File: src/rtl/ddr_queue_drain_scheduler.sv
// Slot-driven round-robin read scheduler for P_QUEUE_NUM local DDR queues.
// Each slot gets a byte budget. Each eligible queue receives its whole backlog
// as one read grant. The scheduler then waits for that queue's finish flag.
module ddr_queue_drain_scheduler #(
  parameter int C_M_AXI_ADDR_WIDTH = 32,
  parameter int P_QUEUE_NUM        = 4,
  parameter int P_MIN_PKT_BYTE     = 64,
  parameter int P_WAIT_TIMEOUT     = 65535
) (
  input  logic                                      i_clk,
  input  logic                                      i_rst,
  input  logic                                      i_slot_valid,
  input  logic [C_M_AXI_ADDR_WIDTH-1:0]             i_slot_budget,
  output logic                                      o_slot_ready,
  input  logic [P_QUEUE_NUM*C_M_AXI_ADDR_WIDTH-1:0] i_queue_size,
  output logic [C_M_AXI_ADDR_WIDTH-1:0]             o_rd_local_byte,
  output logic [P_QUEUE_NUM-1:0]                    o_rd_local_byte_valid,
  input  logic [P_QUEUE_NUM-1:0]                    i_rd_local_byte_ready,
  input  logic [P_QUEUE_NUM-1:0]                    i_rd_queue_finish,
  output logic [7:0]                                o_active_queue,
  output logic                                      o_slot_done,
  output logic [C_M_AXI_ADDR_WIDTH-1:0]             o_slot_used_byte,
  output logic                                      o_timeout_err
);
  localparam int AW = C_M_AXI_ADDR_WIDTH;
  localparam int QW = $clog2(P_QUEUE_NUM);
  localparam int TW = $clog2(P_WAIT_TIMEOUT + 1);
  localparam logic [AW-1:0] MIN_B   = AW'(P_MIN_PKT_BYTE);
  localparam logic [QW-1:0] LAST_Q  = QW'(P_QUEUE_NUM - 1);
  localparam logic [TW-1:0] TMO_END = TW'(P_WAIT_TIMEOUT - 1);

  typedef enum logic [2:0] {S_IDLE, S_SELECT, S_ISSUE, S_WAIT, S_DONE} state_t;

  state_t                 r_state, w_next;
  logic [QW-1:0]          r_ptr, r_scan;
  logic [AW-1:0]          r_rem, r_used, r_grant;
  logic [TW-1:0]          r_timer;
  logic [1:0]             r_guard;

  logic                   r_slot_ready, r_slot_done, r_timeout_err;
  logic [AW-1:0]          r_rd_byte, r_used_out;
  logic [P_QUEUE_NUM-1:0] r_rd_valid;

  logic [AW-1:0]          w_size;
  logic                   w_hit, w_rdy, w_fin, w_guard_ok, w_tmo, w_wait_end, w_accept;
  logic [QW-1:0]          w_ptr_inc;
  logic [P_QUEUE_NUM-1:0] w_onehot;

  // Backlog of the queue currently under the pointer
  always_comb begin
    w_size = '0;
    for (int k = 0; k < P_QUEUE_NUM; k++)
      if (r_ptr == QW'(k)) w_size = i_queue_size[k*AW +: AW];
  end

  assign w_hit      = (w_size >= MIN_B) && (w_size <= r_rem);
  assign w_rdy      = i_rd_local_byte_ready[r_ptr];
  assign w_fin      = i_rd_queue_finish[r_ptr];
  // The finish flag is stale for two cycles after the handshake.
  assign w_guard_ok = (r_guard == 2'd2);
  assign w_tmo      = (r_timer == TMO_END);
  assign w_wait_end = (w_guard_ok && w_fin) || w_tmo;
  assign w_accept   = i_slot_valid && r_slot_ready;
  assign w_ptr_inc  = (r_ptr == LAST_Q) ? '0 : r_ptr + 1'b1;
  assign w_onehot   = {{(P_QUEUE_NUM-1){1'b0}}, 1'b1} << r_ptr;

  // FSM state register
  always_ff @(posedge i_clk or posedge i_rst) begin
    if (i_rst) r_state <= S_IDLE;
    else       r_state <= w_next;
  end

  // FSM next-state logic
  always_comb begin
    w_next = r_state;
    case (r_state)
      S_IDLE:   if (w_accept) w_next = S_SELECT;
      S_SELECT: if (w_hit) w_next = S_ISSUE;
                else if (r_scan == LAST_Q) w_next = S_DONE;
      S_ISSUE:  if (w_rdy) w_next = S_WAIT;
      S_WAIT:   if (w_wait_end) w_next = S_SELECT;
      S_DONE:   w_next = S_IDLE;
      default:  w_next = S_IDLE;
    endcase
  end

  // Scheduler datapath: pointer, scan count, budget and wait bookkeeping
  always_ff @(posedge i_clk or posedge i_rst) begin
    if (i_rst) begin
      r_ptr         <= '0;
      r_scan        <= '0;
      r_rem         <= '0;
      r_used        <= '0;
      r_grant       <= '0;
      r_timer       <= '0;
      r_guard       <= '0;
      r_timeout_err <= 1'b0;
    end else begin
      case (r_state)
        S_IDLE: if (w_accept) begin
          r_rem  <= i_slot_budget;
          r_used <= '0;
          r_scan <= '0;
        end
        S_SELECT: begin
          if (w_hit) r_grant <= w_size;
          else begin
            r_ptr  <= w_ptr_inc;
            r_scan <= r_scan + 1'b1;
          end
        end
        S_ISSUE: if (w_rdy) begin
          r_guard <= '0;
          r_timer <= '0;
        end
        S_WAIT: begin
          if (w_wait_end) begin
            // A timed-out grant is still charged to the slot.
            r_used <= r_used + r_grant;
            r_rem  <= r_rem - r_grant;
            r_ptr  <= w_ptr_inc;
            r_scan <= '0;
            if (!(w_guard_ok && w_fin)) r_timeout_err <= 1'b1;
          end else begin
            if (!w_guard_ok) r_guard <= r_guard + 2'd1;
            r_timer <= r_timer + 1'b1;
          end
        end
        default: ;
      endcase
    end
  end

  // Registered outputs, decoded from the state being entered
  always_ff @(posedge i_clk or posedge i_rst) begin
    if (i_rst) begin
      r_slot_ready <= 1'b0;
      r_slot_done  <= 1'b0;
      r_used_out   <= '0;
      r_rd_valid   <= '0;
      r_rd_byte    <= '0;
    end else begin
      r_slot_ready <= (w_next == S_IDLE);
      r_slot_done  <= (w_next == S_DONE);
      r_used_out   <= (w_next == S_DONE) ? r_used : '0;
      r_rd_valid   <= (w_next == S_ISSUE) ? w_onehot : '0;
      if (w_next == S_ISSUE) r_rd_byte <= (r_state == S_SELECT) ? w_size : r_grant;
      else                   r_rd_byte <= '0;
    end
  end

  assign o_slot_ready          = r_slot_ready;
  assign o_slot_done           = r_slot_done;
  assign o_slot_used_byte      = r_used_out;
  assign o_rd_local_byte_valid = r_rd_valid;
  assign o_rd_local_byte       = r_rd_byte;
  assign o_timeout_err         = r_timeout_err;
  assign o_active_queue        = 8'(r_ptr);
endmodule

File: config.mk
export PLATFORM = ihp-sg13g2
export DESIGN_NAME = ddr_queue_drain_scheduler
export DESIGN_NICKNAME = d
export VERILOG_FILES = /design/src/rtl/ddr_queue_drain_scheduler.sv
export SDC_FILE = /design/constraint.sdc
export NUM_CORES = 1
export LEC_CHECK = 0
export ABC_AREA = 1
export BUFFER_PORTS_ARGS = -buffer_cell sg13g2_buf_2
export CAP_MARGIN = 5
export CORE_MARGIN = 25
export CORE_UTILIZATION = 50
export DETAILED_ROUTE_END_ITERATION = 10
export PLACE_DENSITY = 0.74
export SLEW_MARGIN = 30
export SYNTH_ARGS = -nofsm -noshare
export SYNTH_HDL_FRONTEND = slang
export SYNTH_SLANG_ARGS = --single-unit
File: constraint.sdc
create_clock -name i_clk -period 4.5 [get_ports i_clk]
set_input_delay 0.45 -clock i_clk [delete_from_list [all_inputs] [get_ports i_clk]]
set_output_delay 0.45 -clock i_clk [all_outputs]
set_load 0.03 [all_outputs]
==> flow_summary_export.csv, run 1 <==
group,metric,value,unit
pwr,powerDensity,326,nW/um2
clock_network,ctsResizeCount,0,
global_route,grt_max_degree,17,
routing,antenna_left,0,
logic_synthesis,yosysSeqAreaShare,42.2,%
place,dp_hpwl,47.5,mm
floorplan,start_util,50.9,%
floorplan,die_y,261,um
run_status,violations,"max-fanout violations",
pwr,p_int,5.22,mW
layout,final_common_cell,"nand2_1",
timing,setup_viol_count_final,0,
worst_setup_path,required,4750,ps
logic_synthesis,avgSynthCellArea,13.3,um2
worst_setup_path,crit_chain,"nand2_2, inv_4, buf_1, buf_1, buf_1, buf_1, a22oi_1, and3_1, inv_1, o21ai_1, nor3_1, nand3_1, nor4_1, nand4_1, o21ai_1, o21ai_1, nor2_1, nor2_2, o21ai_1, nor4_2, inv_4, buf_1, buf_1, nor2_2",
worst_setup_path,path_max_fanout,8,
timing,hold_viol,0,
pwr,finalPower,8.39,mW
layout,antenna_cells,0,
global_route,grt_pass1_wl,86.4,mm
routing,via_per_inst,6.31,
pwr,p_comb_share,42.3,%
logic_synthesis,synthCells,1663,
timing,tns,0,ps
global_route,grt_overflow,0,
worst_setup_path,crit_path_max_incr_delay,270,ps
clock_network,ctsRootBufferMaster,"buf_8",
layout,seqCellArea,9360,um2
place,dp_cells,1934,
layout,layout-drive-gt1-share,20.5,%
clock_network,cts_buffers,49,
pwr,power.leakage,1250,nW
timing,tightest_slew,559,ps
logic_synthesis,synth_seq_cells,191,
pwr,vdd_drop_max,11.4,mV
worst_setup_path,cp.arrival,3980,ps
floorplan,tap_cells,0,
place,io_buffers,243,
clock_network,postCtsSetupBuffers,0,
layout,area.growth.synth_to_final,16.0,%
global_route,antenna_found_initial,0,
worst_setup_path,cp_common_cell,"buf_1",
clock_network,tritoncts,"done",
routing,vias,12500,
layout,finalNetCount,2156,
layout,fillers,2462,
place,place.gp.congestion,0.552,
global_route,grt.total_usage,11.0,%
logic_synthesis,synth.cell_area,22200,um2
clock_network,clkTransAtPathRegs,30,ps
routing,drtPass1Iterations,5,
layout,mostFrequentLayoutCells,"nand2_1, buf_2, inv_1",
floorplan,core,43600,um2
layout,multi_input_area,10700,um2
pwr,p_clk_share,18.9,%
timing,relSlewSlack,77.7,%
pwr,p_sw,3.17,mW
routing,drt_iter0_drc,866,
run_status,status,"complete, but fails checks",
routing,metal2Wirelength,29.6,mm
routing,wire_per_inst,29.1,um
floorplan,die_area,67900,um2
timing,max_freq,0.268,GHz
timing,min_period_over_period,82.8,%
floorplan,fp.dieW,261,um
timing,fanout_violations,1,
routing,routed.top_layer,"Metal5",
logic_synthesis,yosysWarnings,1,
clock_network,cts_hold_buf,0,
global_route,grt_pass1_vias,12200,
clock_network,htree_levels,5,
job,cap_violations,0,
routing,drc_errors,0,
timing,rsz0062_at_grt,"no",
worst_setup_path,criticalPathCategory,"flop to flop",
pwr,swShare,37.7,%
routing,wl_metal3,24.1,mm
worst_hold_path,hold_class,"input port to flop",
logic_synthesis,synth.distinct_cells,33,
clock_network,clock_path_buffers,3,
timing,finalMaxSlewViolations,0,
worst_setup_path,crit_buf_inv,9,
clock_network,clkLatencyLatePin,380,ps
timing,fin_skew,12.2,ps
layout,finalNonFillerCells,1984,
timing,fin_crit,3730,ps
floorplan,row_count,55,
worst_setup_path,worstSetupStartpointType,"flop",
worst_setup_path,end_kind,"flop",
routing,dr_wl_metal4,3.89,mm
routing,drt_wl_total,57.6,mm
pwr,seqPwrFrac,38.8,%
worst_setup_path,crit_family,"buffers and inverters",
worst_setup_path,slowest_stage,"dfrbpq_1",
worst_setup_path,r2r_slack,770,ps
floorplan,ioPinCount,250,
clock_network,clock_sinks,191,
timing,whs,286,ps
sequential cells by signal, summed over array words and instances (netlist names):
| name | flops |
|---|---|
| o_slot_used_byte | 32 |
| o_slot_done | 1 |
| o_slot_ready | 1 |
| r_rem | 32 |
| r_ptr | 2 |
| r_timer | 16 |
| o_rd_local_byte_valid | 4 |
| r_used | 32 |
| r_scan | 2 |
| o_rd_local_byte | 32 |
| r_grant | 32 |
| r_guard | 2 |
| o_timeout_err | 1 |
| r_state | 2 |
metrics by stage:
| step | util [%] | worst slack [ps] | cell area (um2) |
|---|---|---|---|
| final | 59.0 | 772 | 25700 |
| after global routing | 59.0 | 351 | 25700 |
| after CTS | 59.0 | 845 | 25700 |
| after detailed placement | 55.5 | 856 | 24200 |
| after global placement | 55.5 | 1040 | 24200 |
| after floorplan | - | 602 | 22200 |
worst register-to-register path, stage by stage, from the launching register on:
cell      delay (ps)
dfrbpq_1         270
nand2_2          110
inv_4             50
buf_1            170
buf_1            190
buf_1            200
buf_1            200
a22oi_1          110
and3_1           130
inv_1            100
o21ai_1           80
nor3_1            90
nand3_1           90
nor4_1           260
nand4_1          190
o21ai_1           70
o21ai_1          100
nor2_1           260
nor2_2           100
o21ai_1          110
nor4_2           100
inv_4             70
buf_1            240
buf_1            270
nor2_2            60
routing by layer:
| metal | vias to the layer above | track usage, % |
|---|---|---|
| Metal5 | - | 0 |
| Metal3 | 531 | 16.6 |
| Metal1 | 6193 | - |
| Metal4 | 2 | 0.617 |
| Metal2 | 5795 | 27.9 |
path summary, 6_finish.rpt:
kind | from | end | depth (start not counted)
max reg2reg | r_ptr[0] | o_slot_used_byte[24] | 24
min in group asynchronous | i_rst | r_used[6] | 2
min reg2reg | r_rem[25] | r_rem[25] | 2
min | i_slot_budget[23] | r_rem[23] | 3
max in group asynchronous | i_rst | o_rd_local_byte_valid[1] | 6
max | r_ptr[0] | o_slot_used_byte[24] | 24
synth_stat cells (all sizes together):
cell / n / area share, %
xor2: 12 / 0.79
a221oi: 6 / 0.39
and3: 25 / 1.4
and2: 7 / 0.29
a22oi: 66 / 3.2
inv: 217 / 5.4
nand3b: 13 / 0.74
nand2: 388 / 14
or2: 1 / 0.041
nand3: 81 / 3.3
nor4: 12 / 0.79
a21oi: 136 / 5.6
nand4: 7 / 0.34
nor2b: 22 / 0.90
nand2b: 49 / 2.4
tielo: 1 / 0.033
buf: 81 / 4.3
o21ai: 137 / 5.6
xnor2: 27 / 1.8
dfrbpq: 191 / 42
a21o: 9 / 0.52
nor2: 159 / 5.7
nor3: 16 / 0.65
area by class of cell:
cell class / instances / share of cell area [%]
Tie cell: 6 / 0.169
Multi-Input combinational cell: 1173 / 41.4
Clock buffer: 49 / 5.85
Clock inverter: 1 / 0.0212
Sequential cell: 191 / 36.4
Timing Repair Buffer: 347 / 11.5
Inverter: 217 / 4.67
power groups by stage:
| stage | combinational [mW] | sequential [mW] | clock (mW) |
|---|---|---|---|
| finish | 3.55 | 3.26 | 1.59 |
| global route | 3.94 | 3.29 | 1.67 |
| CTS | 3.48 | 3.25 | 1.60 |
| detailed placement | 3.44 | 3.27 | 0 |
| global placement | 3.37 | 3.26 | 0 |
| floorplan | 2.67 | 3.21 | 0 |
cell families (layout without fill, tap and decap cells):
family | after synthesis | count (layout) | synth area share, %
XOR/XNOR | 39 | 39 | 2.55
flip-flops | 191 | 191 | 42.2
AO/OA/AOI/OAI | 354 | 354 | 15.3
AND/OR/NAND/NOR | 780 | 780 | 30.2
buffers and inverters | 298 | 614 | 9.71
other | 1 | 6 | 0.0327
Power figures use the tool's default switching activity.
==> inputs of run 2 (changes only) <==
--- a/config.mk
+++ b/config.mk
@@ -5,13 +5,13 @@
 export SDC_FILE = /design/constraint.sdc
 export NUM_CORES = 1
 export LEC_CHECK = 0
-export ABC_AREA = 1
+export ABC_AREA = 0
 export BUFFER_PORTS_ARGS = -buffer_cell sg13g2_buf_2
 export CAP_MARGIN = 5
 export CORE_MARGIN = 25
 export CORE_UTILIZATION = 50
 export DETAILED_ROUTE_END_ITERATION = 10
-export PLACE_DENSITY = 0.74
+export PLACE_DENSITY = 0.73
 export SLEW_MARGIN = 30
 export SYNTH_ARGS = -nofsm -noshare
 export SYNTH_HDL_FRONTEND = slang
==> constraint.sdc (replaced) <==
create_clock -name i_clk -period 3.8 [get_ports i_clk]
set_input_delay 0.38 -clock i_clk [delete_from_list [all_inputs] [get_ports i_clk]]
set_output_delay 0.38 -clock i_clk [all_outputs]
set_load 0.03 [all_outputs]
==> run 2 against run 1 <==
Fmax is 7.4% higher. Wire length hardly changed. Synthesized cell count is 12% lower. Area after synthesis is 1.2% higher. Worst hold slack worse by 50 ps. Clock skew is 4.5 ps lower. Critical path type unchanged. The run still ends with max-fanout violations unresolved.
==> flow_summary_export.csv, run 2 <==
group,metric,value,unit
run_status,status,"complete, but fails checks",
run_status,violations,"max-fanout violations",
logic_synthesis,synth_top_area_cell,"dfrbpq_1",
clock_network,ctsResizeCount,0,
place,dp_hpwl,46.5,mm
global_route,grt_overflow,0,
clock_network,htree_levels,5,
job,cap_violations,0,
routing,drt_iter0_drc,911,
worst_setup_path,cp_common_cell,"buf_1",
floorplan,start_util,51.1,%
layout,fillers,2338,
floorplan,row_count,55,
pwr,power.leakage,1270,nW
floorplan,die_y,262,um
logic_synthesis,synth_most_common_cell,"dfrbpq_1",
floorplan,die_area,68500,um2
clock_network,ctsRootBufferMaster,"buf_8",
worst_setup_path,reg2reg_to,"o_rd_local_byte[11]",
routing,drtPass1Iterations,6,
logic_synthesis,avgSynthCellArea,15.2,um2
pwr,vdd_drop_max,14.7,mV
timing,finalMaxSlewViolations,0,
clock_network,postCtsSetupBuffers,0,
layout,final_common_cell,"buf_2",
timing,relSlewSlack,83.2,%
logic_synthesis,synth_seq_cells,191,
worst_setup_path,path_max_fanout,8,
logic_synthesis,netlist_top_cells_area,"dfrbpq_1, o21ai_1, mux4_1, nand2_1, a21oi_1",
layout,layout-drive-gt1-share,17.2,%
layout,seqCellArea,9360,um2
timing,fin_crit,3470,ps
logic_synthesis,yosysWarnings,1,
routing,wire_per_inst,32.5,um
worst_setup_path,cp.arrival,3710,ps
layout,area.growth.synth_to_final,16.4,%
worst_setup_path,crit_path_max_incr_delay,350,ps
worst_hold_path,hold_class,"input port to asynchronous set/reset pin",
timing,fin_skew,7.71,ps
routing,via_per_inst,6.72,
clock_network,clock_path_buffers,3,
logic_synthesis,synthCells,1471,
timing,tightest_slew,421,ps
logic_synthesis,synth_common_cells,"dfrbpq_1, nand2_1, o21ai_1",
clock_network,clock_sinks,191,
pwr,powerDensity,415,nW/um2
worst_setup_path,crit_chain,"buf_1, buf_2, mux4_1, nand2b_1, nor2b_1, nand4_1, nor4_1, and3_1, a22oi_1, nor2_1, buf_1, a22oi_1, nor2_1, nand2_1, buf_4, buf_1, a21oi_1",
routing,drt_wl_total,57.7,mm
worst_setup_path,slowest_stage,"mux4_1",
clock_network,tritoncts,"done",
global_route,grt_pass1_wl,85.4,mm
clock_network,cts_hold_buf,0,
worst_setup_path,required,4040,ps
worst_setup_path,r2r_slack,330,ps
clock_network,cts_buffers,49,
timing,fanout_violations,1,
timing,setup_viol_count_final,0,
routing,vias,11900,
worst_setup_path,end_kind,"flop",
floorplan,fp.dieW,262,um
worst_setup_path,worstSetupStartpointType,"flop",
place,io_buffers,243,
global_route,antenna_found_initial,0,
clock_network,clkTransAtPathRegs,30,ps
global_route,grt_pass1_vias,11700,
timing,whs,236,ps
timing,tns,0,ps
layout,antenna_cells,0,
routing,drc_errors,0,
global_route,grt_max_degree,17,
timing,rsz0062_at_grt,"no",
timing,max_freq,0.288,GHz
timing,min_period_over_period,91.3,%
layout,mostFrequentLayoutCells,"buf_2, dfrbpq_1, nand2_1",
worst_setup_path,rr_startpoint,"r_ptr[0]",
logic_synthesis,yosysSeqAreaShare,41.7,%
logic_synthesis,synth_top_flop_cell,"dfrbpq_1",
clock_network,clkLatencyLatePin,380,ps
logic_synthesis,yosysTopAreaCellShare,41.7,%
floorplan,core,43900,um2
layout,finalNetCount,1948,
layout,multi_input_area,11600,um2
floorplan,tap_cells,0,
worst_setup_path,criticalPathCategory,"flop to flop",
timing,hold_viol,0,
logic_synthesis,synth.cell_area,22400,um2
worst_setup_path,ff2ff_path_depth,17,
routing,antenna_left,0,
floorplan,ioPinCount,250,
logic_synthesis,synth.distinct_cells,34,
place,place.gp.congestion,0.591,
global_route,grt.total_usage,10.8,%
-- run 2: logic make-up after synthesis --
kind of cell              after synthesis  synth area share [%]
xor gates and xnor gates               92                  5.95
and+or+nand+nor                       569                  21.7
AOI/OAI and AO/OA                     354                  15.6
muxes                                  66                  8.45
DFF                                   191                  41.7
other                                   1                0.0324
buffers and inverters                 198                  6.54
-- run 2: final cells by class --
cell class / instances / share of cell area (%)
Sequential cell: 191 / 35.8
Clock buffer: 49 / 5.76
Multi-Input combinational cell: 1081 / 44.4
Inverter: 70 / 1.47
Clock inverter: 1 / 0.0208
Tie cell: 6 / 0.167
Timing Repair Buffer: 378 / 12.3
-- run 2: stage by stage --
step | area [um2] | total power [mW] | instances | setup WS [ps] | util [%]
floorplan | 22500 | 7.68 | 1476 | 995 | -
global placement | 24600 | 8.69 | 1726 | 522 | 56.0
detailed placement | 24600 | 8.84 | 1726 | 401 | 56.0
CTS | 26100 | 10.8 | 1776 | 358 | 59.5
global route | 26100 | 11.4 | 1776 | 43.0 | 59.5
finish | 26100 | 10.8 | 1776 | 329 | 59.5
-- run 2: per-layer routing --
| layer | track usage [%] | routed length (um) |
|---|---|---|
| Metal2 | 27.4 | 29700 |
| Metal3 | 16.2 | 24000 |
| Metal4 | 0.709 | 3460 |
| Metal5 | 0.211 | 532 |
-- run 2: report_power, final --
group          total [mW]  switching (mW)  internal, mW
Clock                1.89           0.642          1.25
Combinational        4.82            2.86          1.96
Sequential           4.12           0.492          3.63
-- run 2: worst max path at each step --
stage                           to  slack (ps)  cells after the start     start
2_1_floorplan  o_rd_local_byte[10]         990                     17  r_ptr[0]
3_3_place_gp   o_rd_local_byte[23]         520                     17  r_ptr[0]
3_5_place_dp    o_rd_local_byte[6]         400                     17  r_ptr[0]
4_1_cts        o_rd_local_byte[11]         360                     17  r_ptr[0]
5_1_grt        o_rd_local_byte[11]          40                     17  r_ptr[0]
6_report       o_rd_local_byte[11]         330                     17  r_ptr[0]
-- run 2: critical path: cells and delay by family (launching register included) --
| kind | cells | cell delay [ps] |
|---|---|---|
| AOI/OAI and AO/OA | 3 | 280 |
| buffers and inverters | 5 | 1070 |
| DFF | 1 | 320 |
| muxes | 1 | 350 |
| and+or+nand+nor | 8 | 1300 |
